`config.mk`:
```
export PLATFORM = asap7
export DESIGN_NAME = pc_unit
export DESIGN_NICKNAME = d
export VERILOG_FILES = /design/src/rtl/pc_unit.sv
export SDC_FILE = /design/constraint.sdc
export NUM_CORES = 1
export LEC_CHECK = 0
export BUFFER_PORTS_ARGS = -buffer_cell BUFx3_ASAP7_75t_R
export CAP_MARGIN = 40
export CELL_PAD_IN_SITES_DETAIL_PLACEMENT = 0
export CELL_PAD_IN_SITES_GLOBAL_PLACEMENT = 1
export CORE_MARGIN = 1
export CORE_UTILIZATION = 42
export CORNER = BC
export CTS_CLUSTER_DIAMETER = 8
export DETAILED_ROUTE_END_ITERATION = 12
export GPL_ROUTABILITY_DRIVEN = 0
export PLACE_DENSITY_LB_ADDON = 0.1
export SLEW_MARGIN = 20
export SYNTH_ARGS = -nofsm -noshare
export SYNTH_HDL_FRONTEND = slang
export SYNTH_SLANG_ARGS = --single-unit
```
`constraint.sdc`:
```
# times in ps, capacitances in fF
create_clock -name clk -period 400 [get_ports clk]
set_input_delay 120 -clock clk [delete_from_list [all_inputs] [get_ports clk]]
set_output_delay 120 -clock clk [all_outputs]
set_load 1 [all_outputs]
```
`src/rtl/pc_unit.sv`:
```
// rtl/pc_unit.sv - fetch-stage program counter with boot hold, stall, redirect, trap/mret and EPC
module pc_unit #(
    parameter int               XLEN         = 32,
    parameter logic [XLEN-1:0]  RESET_VECTOR = '0,
    parameter logic [XLEN-1:0]  TRAP_VECTOR  = XLEN'(32'h0000_0100),
    parameter int               IALIGN       = 4,
    parameter int               BOOT_DELAY   = 2
) (
    input  logic            clk,
    input  logic            rst,
    input  logic            stall,
    input  logic            redirect_valid,
    input  logic [XLEN-1:0] redirect_target,
    input  logic            trap_valid,
    input  logic [XLEN-1:0] trap_pc,
    input  logic            mret_valid,
    output logic [XLEN-1:0] PC,
    output logic [XLEN-1:0] PC_Plus,
    output logic            fetch_valid,
    output logic [XLEN-1:0] EPC,
    output logic            misaligned
);

    localparam logic [1:0] ST_BOOT   = 2'd0;
    localparam logic [1:0] ST_RUN    = 2'd1;
    localparam logic [3:0] BOOT_LAST = 4'(BOOT_DELAY - 1);

    logic [1:0]      state_q, state_d;
    logic [3:0]      cnt_q, cnt_d;
    logic [XLEN-1:0] pc_q, pc_d;
    logic [XLEN-1:0] epc_q, epc_d;
    logic            mis_q, mis_d;
    logic            target_misaligned;

    assign target_misaligned = (IALIGN == 2) ? redirect_target[0] : |redirect_target[1:0];

    always_comb begin
        state_d = state_q;
        cnt_d   = cnt_q;
        pc_d    = pc_q;
        epc_d   = epc_q;
        mis_d   = 1'b0;
        case (state_q)
            ST_BOOT: begin
                pc_d  = RESET_VECTOR;
                cnt_d = cnt_q + 4'd1;
                if (cnt_q == BOOT_LAST) begin
                    state_d = ST_RUN;
                end
            end
            ST_RUN: begin
                // Flush sources outrank the hazard hold.
                if (trap_valid) begin
                    pc_d  = TRAP_VECTOR;
                    epc_d = trap_pc;
                end else if (mret_valid) begin
                    pc_d = epc_q;
                end else if (redirect_valid && !target_misaligned) begin
                    pc_d = redirect_target;
                end else if (redirect_valid) begin
                    pc_d  = TRAP_VECTOR;
                    epc_d = redirect_target;
                    mis_d = 1'b1;
                end else if (!stall) begin
                    pc_d = PC_Plus;
                end
            end
            default: begin
                state_d = ST_BOOT;
                cnt_d   = 4'd0;
                pc_d    = RESET_VECTOR;
            end
        endcase
    end

    always_ff @(posedge clk or posedge rst) begin
        if (rst) begin
            state_q <= ST_BOOT;
            cnt_q   <= 4'd0;
            pc_q    <= RESET_VECTOR;
            epc_q   <= '0;
            mis_q   <= 1'b0;
        end else begin
            state_q <= state_d;
            cnt_q   <= cnt_d;
            pc_q    <= pc_d;
            epc_q   <= epc_d;
            mis_q   <= mis_d;
        end
    end

    assign PC          = pc_q;
    assign PC_Plus     = pc_q + XLEN'(IALIGN);
    assign fetch_valid = (state_q == ST_RUN);
    assign EPC         = epc_q;
    assign misaligned  = mis_q;

endmodule

```
==> results of run 1 <==
==> power by group <==
group | internal, mW | switching, mW
registers | 0.229 | 0.0295
clock network | 0.107 | 0.0971
logic | 0.127 | 0.114
total | 0.463 | 0.241
==> through the flow <==
step / utilization [%] / cell area (sq um) / cells
2_1_floorplan: - / 77.0 / 626
6_report: 55.3 / 94.8 / 883
3_5_place_dp: 53.7 / 92.1 / 862
5_1_grt: 55.3 / 94.8 / 883
3_3_place_gp: 53.7 / 92.1 / 862
4_1_cts: 54.9 / 94.1 / 878
==> cell type report <==
| cell class | instances | share of cell area (%) |
|---|---|---|
| clock inverters | 2 | 0.169 |
| tie cells | 70 | 3.23 |
| multi-input cells | 341 | 41.7 |
| inverters | 105 | 4.86 |
| clock buffers | 13 | 1.77 |
| repair buffers | 186 | 17.3 |
| flip-flops and latches | 70 | 28.0 |
| well taps | 96 | 2.95 |
==> worst max-delay path, stage by stage, from the launching register on <==
cell and delay, ps:
DFFASRHQNx1 51, OR5x2 40, OR5x1 36, BUFx6f 24
NOR3x2 21, XNOR2x2 28, BUFx3 13
==> repair_timing <==
action | CTS | global route
pin swaps | 1 | 0
hold buffers | 0 | 0
setup buffers | 1 | 5
endpoints found under the setup margin | 7 | 6
gates resized for setup | 1 | 2
==> sequential cells by signal, summed over array words and instances, names as in the netlist <==
name        count
EPC            32
PC             32
cnt_q           4
misaligned      1
state_q         1
==> worst max-delay path by stage <==
stage                     slack [ps]  start  cells past startpoint           to
after floorplan                   63  PC[2]                      7  PC_Plus[20]
after global placement            41  PC[4]                      6  PC_Plus[28]
after detailed placement          40  PC[4]                      6  PC_Plus[28]
after CTS                          2  PC[7]                      6  PC_Plus[28]
after global routing               1  PC[4]                      6  PC_Plus[28]
final                              8  PC[4]                      6  PC_Plus[28]
==> cells in the mapped netlist (all sizes together), types with 2 or more instances <==
cell,n
AND2,10
AND3,5
AO21,16
AO22,11
AO221,6
AO32,13
AOI21,37
AOI22,2
AOI221,7
BUF,40
DFFASRHQN,70
INV,105
NAND2,40
NOR2,17
NOR3,8
OA21,12
OA211,37
OA22,5
OA222,4
OA31,6
OA33,5
OAI21,13
OAI22,4
OR2,14
OR3,30
OR4,12
OR5,6
XNOR2,15
XOR2,3
==> per-layer routing <==
layer,GRT usage [%],wire [microns],vias up
M1,-,-,2321
M2,25.1,791,3652
M3,21.5,1020,502
M4,3.92,246,116
M5,3.95,106,2
M6,0,0,4
M7,0,1,-
==> logic make-up after synthesis <==
logic type | count (synthesis) | share of synthesized area, %
and+or+nand+nor | 144 | 18.7
xor gates and xnor gates | 18 | 3.90
DFF | 70 | 35.9
other | 1 | 0.0591
AOI/OAI and AO/OA | 179 | 30.5
buffers and inverters | 145 | 11.0
==> summary.md, run 1 <==
| Metric | Value |
|---|---|
| Hold Crit Depth | `1` |
| Antenna-violating nets left | `0` |
| P_leak | `49.2 nW` |
| Setup TNS | `0 ps` |
| First-pass iteration count of the detailed router | `4` |
| PortBufs | `167` |
| Initial core utilization | `43.1%` |
| IO Pins | `168` |
| Area Overhead vs Synth | `28.1%` |
| Die width | `15.3 microns` |
| CP endpoint kind | `output pin` |
| Tcrit/Tclk final | `98.0%` |
| Max Cap Viol | `0` |
| Mapped cell area | `74.0 sq um` |
| DP Wirelength | `1610 microns` |
| Worst Setup Path Type | `reg -> out` |
| Setup repair after global routing missed its margin | `false` |
| Fmax | `2550 MHz` |
| Tot Pwr | `0.703 mW` |
| Syn avg cell area | `0.133 sq um` |
| Fin. max-slew vios | `0` |
| Crit start category | `flip-flop` |
| Die H | `15.3 microns` |
| Min-Delay Path Class | `reg -> reg` |
| Sequential-to-total area share from yosys stat | `35.9%` |
| Final min period | `392 ps` |
| Cell taking the most area after synthesis | `DFFASRHQNx1` |
| Synthesized instance count | `557` |
| Relative slew slack | `56.7%` |
| Maximum VDD drop | `1830 uV` |
| DRC viols | `0` |
| Status | `completed` |
| CP arrival | `272 ps` |
| Vias in the first global route | `6017` |
| Worst-skew pair later-pin latency | `48 ps` |
| Reg2reg start | `state_q[0]` |
| Worst R2R Path Depth | `4` |
| # setup viols final | `0` |
| Vias/cell | `7.47` |
| Post-synthesis register bit count | `70` |
| Yosys warnings | `1` |
| Pre-CTS WS | `39.8 ps` |
| Layout cell share with drive strength beyond 1 | `40.9%` |
| Gr ovfl total | `0` |
| Routed WL | `2170 microns` |
| First-pass GRT wire length | `3190 microns` |
| Synth unique cells | `40` |
| Max FO, Critical Path | `27` |
| Most frequent cells in the layout | `BUFx3, INVx1, DFFASRHQNx1, TIEHIx1, NAND2x1` |
| Commonest non-fill, non-tap cell in the layout | `BUFx3` |
| R2R Path End | `EPC[29]` |
| FP Rows | `48` |
| Final hold violation count | `0` |
| Longest Clk Path Bufs | `2` |
| PD cells | `7420 nW/um^2` |
| Fillers | `983` |
| Hold_sp | `EPC[8]` |
| N_diodes | `0` |
| Share of the synthesized area in the top cell type | `35.9%` |
| Clock skew | `2.81 ps` |
| Worst Path Required | `280 ps` |
| Max H-tree Level | `3` |
| GRT Util Overall | `11.1%` |
| Largest net degree at the start of global routing | `37` |
| Synth area leaders | `DFFASRHQNx1, INVx1, AOI21x1, OA211x2, NAND2x1` |
| DR vias | `6597` |
| Iteration-0 DRC Markers | `122` |
| TritonCTS clock tree | `built` |
| Core area | `171 sq um` |
| Setup ws final | `8.00 ps` |
| Worst-path clk slew | `17 ps` |
| Worst Tran Pin Value | `138 ps` |
| Clk sinks | `70` |
| Routed len/inst | `2.45 microns` |
| FFs w/ async S/R, synth | `100%` |
| Main synth FF type | `DFFASRHQNx1` |
| Nets | `853` |
| R2r setup slk | `148 ps` |
| Register area | `26.5 sq um` |
| Die ar. | `233 sq um` |
| Hold worst-path end | `EPC[8]` |
| Clock Root Buffer | `BUFx4` |
| TritonCTS Buffers | `9` |
| Area of the multi-input gates | `39.6 sq um` |
| Hold_ws | `39.2 ps` |
(Power assumes the default switching activity.)
==> inputs of run 2 (changes only) <==
CELL_PAD_IN_SITES_DETAIL_PLACEMENT = not set   (was 0)
CELL_PAD_IN_SITES_GLOBAL_PLACEMENT = not set   (was 1)
CORE_UTILIZATION = 54   (was 42)
PLACE_DENSITY = 0.83   (was not set)
PLACE_DENSITY_LB_ADDON = not set   (was 0.1)
clock period = 420 ps   (was 400 ps; I/O delays follow)
==> run 2 against run 1 <==
Effect of this change:
- non-clock buffer count down 7
- first-iteration DRC count up 44%
- final area is 0.14% lower
- via count down 1.9%
- worst hold slack hardly changed
- flip-flop and latch count did not move
- register-to-register slack improved by 14 ps
- cell count decreased by 1.8%
==> summary.md, run 2 (synthesized netlist as in run 1, its figures left out) <==
| Metric | Value |
|---|---|
| Status | `completed` |
| R2r setup slk | `162 ps` |
| Largest net degree at the start of global routing | `35` |
| Setup ws final | `3.05 ps` |
| Maximum VDD drop | `2730 uV` |
| Longest Clk Path Bufs | `2` |
| Min-Delay Path Class | `reg -> reg` |
| Placed insts | `849` |
| Setup TNS | `0 ps` |
| First-pass GRT wire length | `3150 microns` |
| Routed WL | `2000 microns` |
| Area Overhead vs Synth | `27.9%` |
| TritonCTS Buffers | `9` |
| Die width | `13.7 microns` |
| Core area | `135 sq um` |
| Worst Path Required | `294 ps` |
| Vias in the first global route | `6078` |
| PD cells | `7510 nW/um^2` |
| Worst-path clk slew | `17 ps` |
| Reg2reg start | `PC[2]` |
| Hold Crit Depth | `1` |
| Routed len/inst | `2.31 microns` |
| N_diodes | `0` |
| IO Pins | `168` |
| Die ar. | `188 sq um` |
| Initial core utilization | `54.6%` |
| CP endpoint kind | `output pin` |
| Die H | `13.7 microns` |
| Final hold violation count | `0` |
| Pre-CTS WS | `50.9 ps` |
| DR vias | `6474` |
| Fmax | `2400 MHz` |
| # setup viols final | `0` |
| Clk sinks | `70` |
| Worst Setup Path Type | `reg -> out` |
| Max Cap Viol | `0` |
| TritonCTS clock tree | `built` |
| Max H-tree Level | `3` |
| Setup repair after global routing missed its margin | `false` |
| Fin cells | `867` |
| Nets | `846` |
| Hold_ws | `39.2 ps` |
| DP Wirelength | `1510 microns` |
| Tcrit/Tclk final | `99.3%` |
| Fin. max-slew vios | `0` |
| Commonest non-fill, non-tap cell in the layout | `BUFx3` |
| Hold worst-path end | `EPC[16]` |
| DRC viols | `0` |
| Gr ovfl total | `0` |
| Max FO, Critical Path | `27` |
| Crit start category | `flip-flop` |
| Hold_sp | `EPC[16]` |
| Clock Root Buffer | `BUFx4` |
| Clock skew | `2.71 ps` |
| Hold buffer count at cts | `0` |
| Vias/cell | `7.47` |
| Relative slew slack | `59.8%` |
| Worst Tran Pin Value | `129 ps` |
| Worst R2R Path Depth | `6` |
| Final Instance Area | `94.7 sq um` |
| R2R Path End | `PC[25]` |
| Placed inst area | `92.0 sq um` |
| Antenna-violating nets left | `0` |
| Iteration-0 DRC Markers | `176` |
| FP Rows | `43` |
| Most frequent cells in the layout | `BUFx3, INVx1, DFFASRHQNx1, TIEHIx1, NAND2x1` |
| PortBufs | `167` |
| Final min period | `417 ps` |
| Worst-skew pair later-pin latency | `47 ps` |
| Layout cell share with drive strength beyond 1 | `40.3%` |
| First-pass iteration count of the detailed router | `4` |
| GRT Util Overall | `12.9%` |
| CP arrival | `291 ps` |
| P_leak | `49.4 nW` |
-- run 2: changes by cell type in the layout (fill, tap and decap cells not counted), sizes merged --
cell,delta
BUF,-4
INV,-2
-- run 2: where the power goes --
group	switching, mW	internal, mW
clock network	0.0908	0.144
registers	0.0299	0.218
logic	0.107	0.120
total	0.228	0.483
-- run 2: layout make-up --
cell class                      instances  area [sq um]
Tie cell                               70          3.06
Tap cell                               86          2.51
Timing Repair Buffer                  179          16.2
Clock buffer                           16          2.33
Sequential cell                        70          26.5
Multi-Input combinational cell        341          39.4
Fill cell                             740          40.8
Inverter                              105          4.61
-- run 2: worst max-delay path by stage --
stage               start     endpoint  slack, ps  cells past startpoint
floorplan           PC[2]  PC_Plus[20]         77                      7
global placement    PC[2]  PC_Plus[28]         54                      6
detailed placement  PC[2]  PC_Plus[28]         51                      6
CTS                 PC[2]  PC_Plus[28]          2                      6
global route        PC[2]  PC_Plus[30]       0.09                      6
finish              PC[2]  PC_Plus[30]          3                      6
-- run 2: metal layers --
layer	vias up	global-route usage [%]	routed length [microns]	share of wire (%)
M1	2309	-	-	-
M2	3379	27.6	631	31
M3	637	26.5	992	50
M4	149	3.73	265	13
M5	0	5.41	114	5.7
M6	0	0	0	0
M7	-	0	0	0
-- run 2: what timing repair did --
item                                    in CTS  in global routing
endpoints found under the setup margin       1                  3
pin swaps                                    0                  1
setup buffers                                0                  2
resized for setup                            1                  1
-- run 2: critical path: stages, from the launching register on --
cell	delay, ps
DFFASRHQNx1	51
OR5x2	53
OR5x1	38
BUFx6f	21
NOR3x1	25
XNOR2x2	29
BUFx3	13
-- run 2: per-stage QoR --
step / utilization, % / power, mW
2_1_floorplan: - / 0.386
3_3_place_gp: 67.5 / 0.473
3_5_place_dp: 67.9 / 0.478
4_1_cts: 69.7 / 0.709
5_1_grt: 69.9 / 0.730
6_report: 69.9 / 0.711
==> inputs of run 3 (changes only) <==
CORE_UTILIZATION = 49   (was 54)
CTS_CLUSTER_DIAMETER = not set   (was 8)
PLACE_DENSITY = 0.79   (was 0.83)
clock period = 340 ps   (was 420 ps; I/O delays follow)
==> run 3 against run 2 <==
Effect of this change:
- the run now ends with setup timing unresolved
- clock skew fell by 0.34 ps
- routed wire length rose by 4.7%
- sequential power rose by 22%
- count of clock-buffer cells in the layout did not move
- worst hold slack improved by 0.16 ps
- register-to-register slack got worse by 62 ps
- critical endpoint is now PC_Plus[25]
==> summary.md, run 3 (synthesized netlist as in run 1, its figures left out) <==
| Metric | Value |
|---|---|
| Final Instance Area | `96.5 sq um` |
| Tcrit/Tclk final | `105%` |
| Area Overhead vs Synth | `30.5%` |
| First-pass GRT wire length | `3210 microns` |
| Commonest non-fill, non-tap cell in the layout | `BUFx3` |
| Failing checks | `setup timing` |
| Worst Setup SP | `PC[6]` |
| Grt M3 use | `24.4%` |
| Tot Pwr | `0.814 mW` |
| Gr ovfl total | `0` |
| P_leak | `52.2 nW` |
| DP Wirelength | `1580 microns` |
| Relative slew slack | `51.3%` |
| Die H | `14.3 microns` |
| Initial core utilization | `49.7%` |
| First-pass iteration count of the detailed router | `4` |
| Register area | `26.5 sq um` |
| Fin. max-slew vios | `0` |
| Worst Path Required | `238 ps` |
| TritonCTS clock tree | `built` |
| Most frequent CP cell | `OR5x1` |
| CP peak stage delay | `44 ps` |
| Largest net degree at the start of global routing | `71` |
| Iteration-0 DRC Markers | `187` |
| Max Cap Viol | `0` |
| Die width | `14.3 microns` |
| Fillers | `791` |
| Most frequent cells in the layout | `BUFx3, INVx1, DFFASRHQNx1, TIEHIx1, NAND2x1` |
| Fmax | `2800 MHz` |
| Longest Clk Path Bufs | `2` |
| PortBufs | `167` |
| Placed inst area | `92.9 sq um` |
| Reg2reg start | `state_q[0]` |
| Max FO, Critical Path | `11` |
| Worst Tran Pin Value | `156 ps` |
| GRT Util Overall | `12.3%` |
| Vias/cell | `7.53` |
| Die ar. | `204 sq um` |
| Hold buffer count at cts | `0` |
| Layout cell share with drive strength beyond 1 | `42.3%` |
| Status | `finished, violations left` |
| Crit start category | `flip-flop` |
| # setup viols final | `15` |
| CP arrival | `255 ps` |
| Maximum VDD drop | `2560 uV` |
| Routed len/inst | `2.34 microns` |
| Clk sinks | `70` |
| Vias in the first global route | `6208` |
| IO Pins | `168` |
| Min-Delay Path Class | `reg -> reg` |
| Crit-path cells | `OR5x1 > OR5x1 > BUFx10 > OR2x4 > OA21x2 > BUFx3` |
| R2r setup slk | `100 ps` |
| Final min period | `357 ps` |
| FP Rows | `45` |
| Setup repair after global routing missed its margin | `true` |
| DRC viols | `0` |
| Routed WL | `2100 microns` |
| Final design utilization | `64.8%` |
| Worst-skew pair later-pin latency | `46 ps` |
| Crit path max-delay cell type | `DFFASRHQNx1` |
| PD cells | `8440 nW/um^2` |
| Core area | `149 sq um` |
| M4 Use GR | `4.07%` |
| Setup ws final | `-17.5 ps` |
| Worst Setup Path Type | `reg -> out` |
| Final hold violation count | `0` |
| N_diodes | `0` |
| Clock skew | `2.38 ps` |
| TritonCTS Buffers | `9` |
| Antenna-violating nets left | `0` |
| Worst-path clk slew | `16 ps` |
| DR vias | `6743` |
| Hold_ws | `39.3 ps` |
| CP endpoint kind | `output pin` |
| Clock Root Buffer | `BUFx4` |
| Hold_sp | `EPC[2]` |
| M2 usage | `25.7%` |
| Area of the multi-input gates | `39.7 sq um` |
| Max H-tree Level | `3` |
| Gr busiest metal | `M2` |
| Nets | `871` |
==> run 3: critical path: cells and delay by family, from the launching register on <==
kind / cells / cell delay, ps
DFF: 1 / 44
buffers and inverters: 2 / 36
AOI/OAI and AO/OA: 1 / 18
and+or+nand+nor: 3 / 106
==> run 3: per-layer routing <==
layer / up-vias / share of wire [%] / wire (microns)
M1: 2357 / - / -
M2: 3558 / 30 / 629
M3: 664 / 49 / 1030
M4: 162 / 14 / 291
M5: 2 / 7.0 / 147
M6: 0 / 0.048 / 1
M7: - / 0 / 0
==> run 3: path summary, 6_finish.rpt <==
path / to / depth (start not counted)
worst max-delay path: PC_Plus[25] / 6
worst min-delay path: EPC[2] / 1
worst max register to register: EPC[16] / 4
worst min register to register: EPC[2] / 1
max in group asynchronous: EPC[15] / 3
min in group asynchronous: EPC[0] / 3
==> run 3: metrics by stage <==
step	std cells	setup TNS, ps	setup WS [ps]
after global placement	867	0	24.6
after detailed placement	867	0	21.6
final	896	-182	-17.5
after floorplan	626	0	21.3
after global routing	896	-282	-25.1
after CTS	890	-162	-18.6
==> run 3: where the power goes <==
| part | total [mW] | internal (mW) | switching (mW) |
|---|---|---|---|
| logic | 0.290 | 0.151 | 0.139 |
| registers | 0.303 | 0.270 | 0.0324 |
| clock network | 0.222 | 0.117 | 0.104 |
| total | 0.814 | 0.539 | 0.275 |
==> run 3: layout make-up <==
class	instances	area share (%)
clock buffers	16	1.80
inverters	105	4.77
multi-input cells	341	41.1
flip-flops and latches	70	27.5
well taps	90	2.72
tie cells	70	3.17
repair buffers	204	19.0
==> run 3: timing repair <==
item,4_1_cts,5_1_grt
setup buffers,5,7
pin swaps,1,2
cloned,2,0
setup endpoints to repair,15,17
resized for setup,8,4
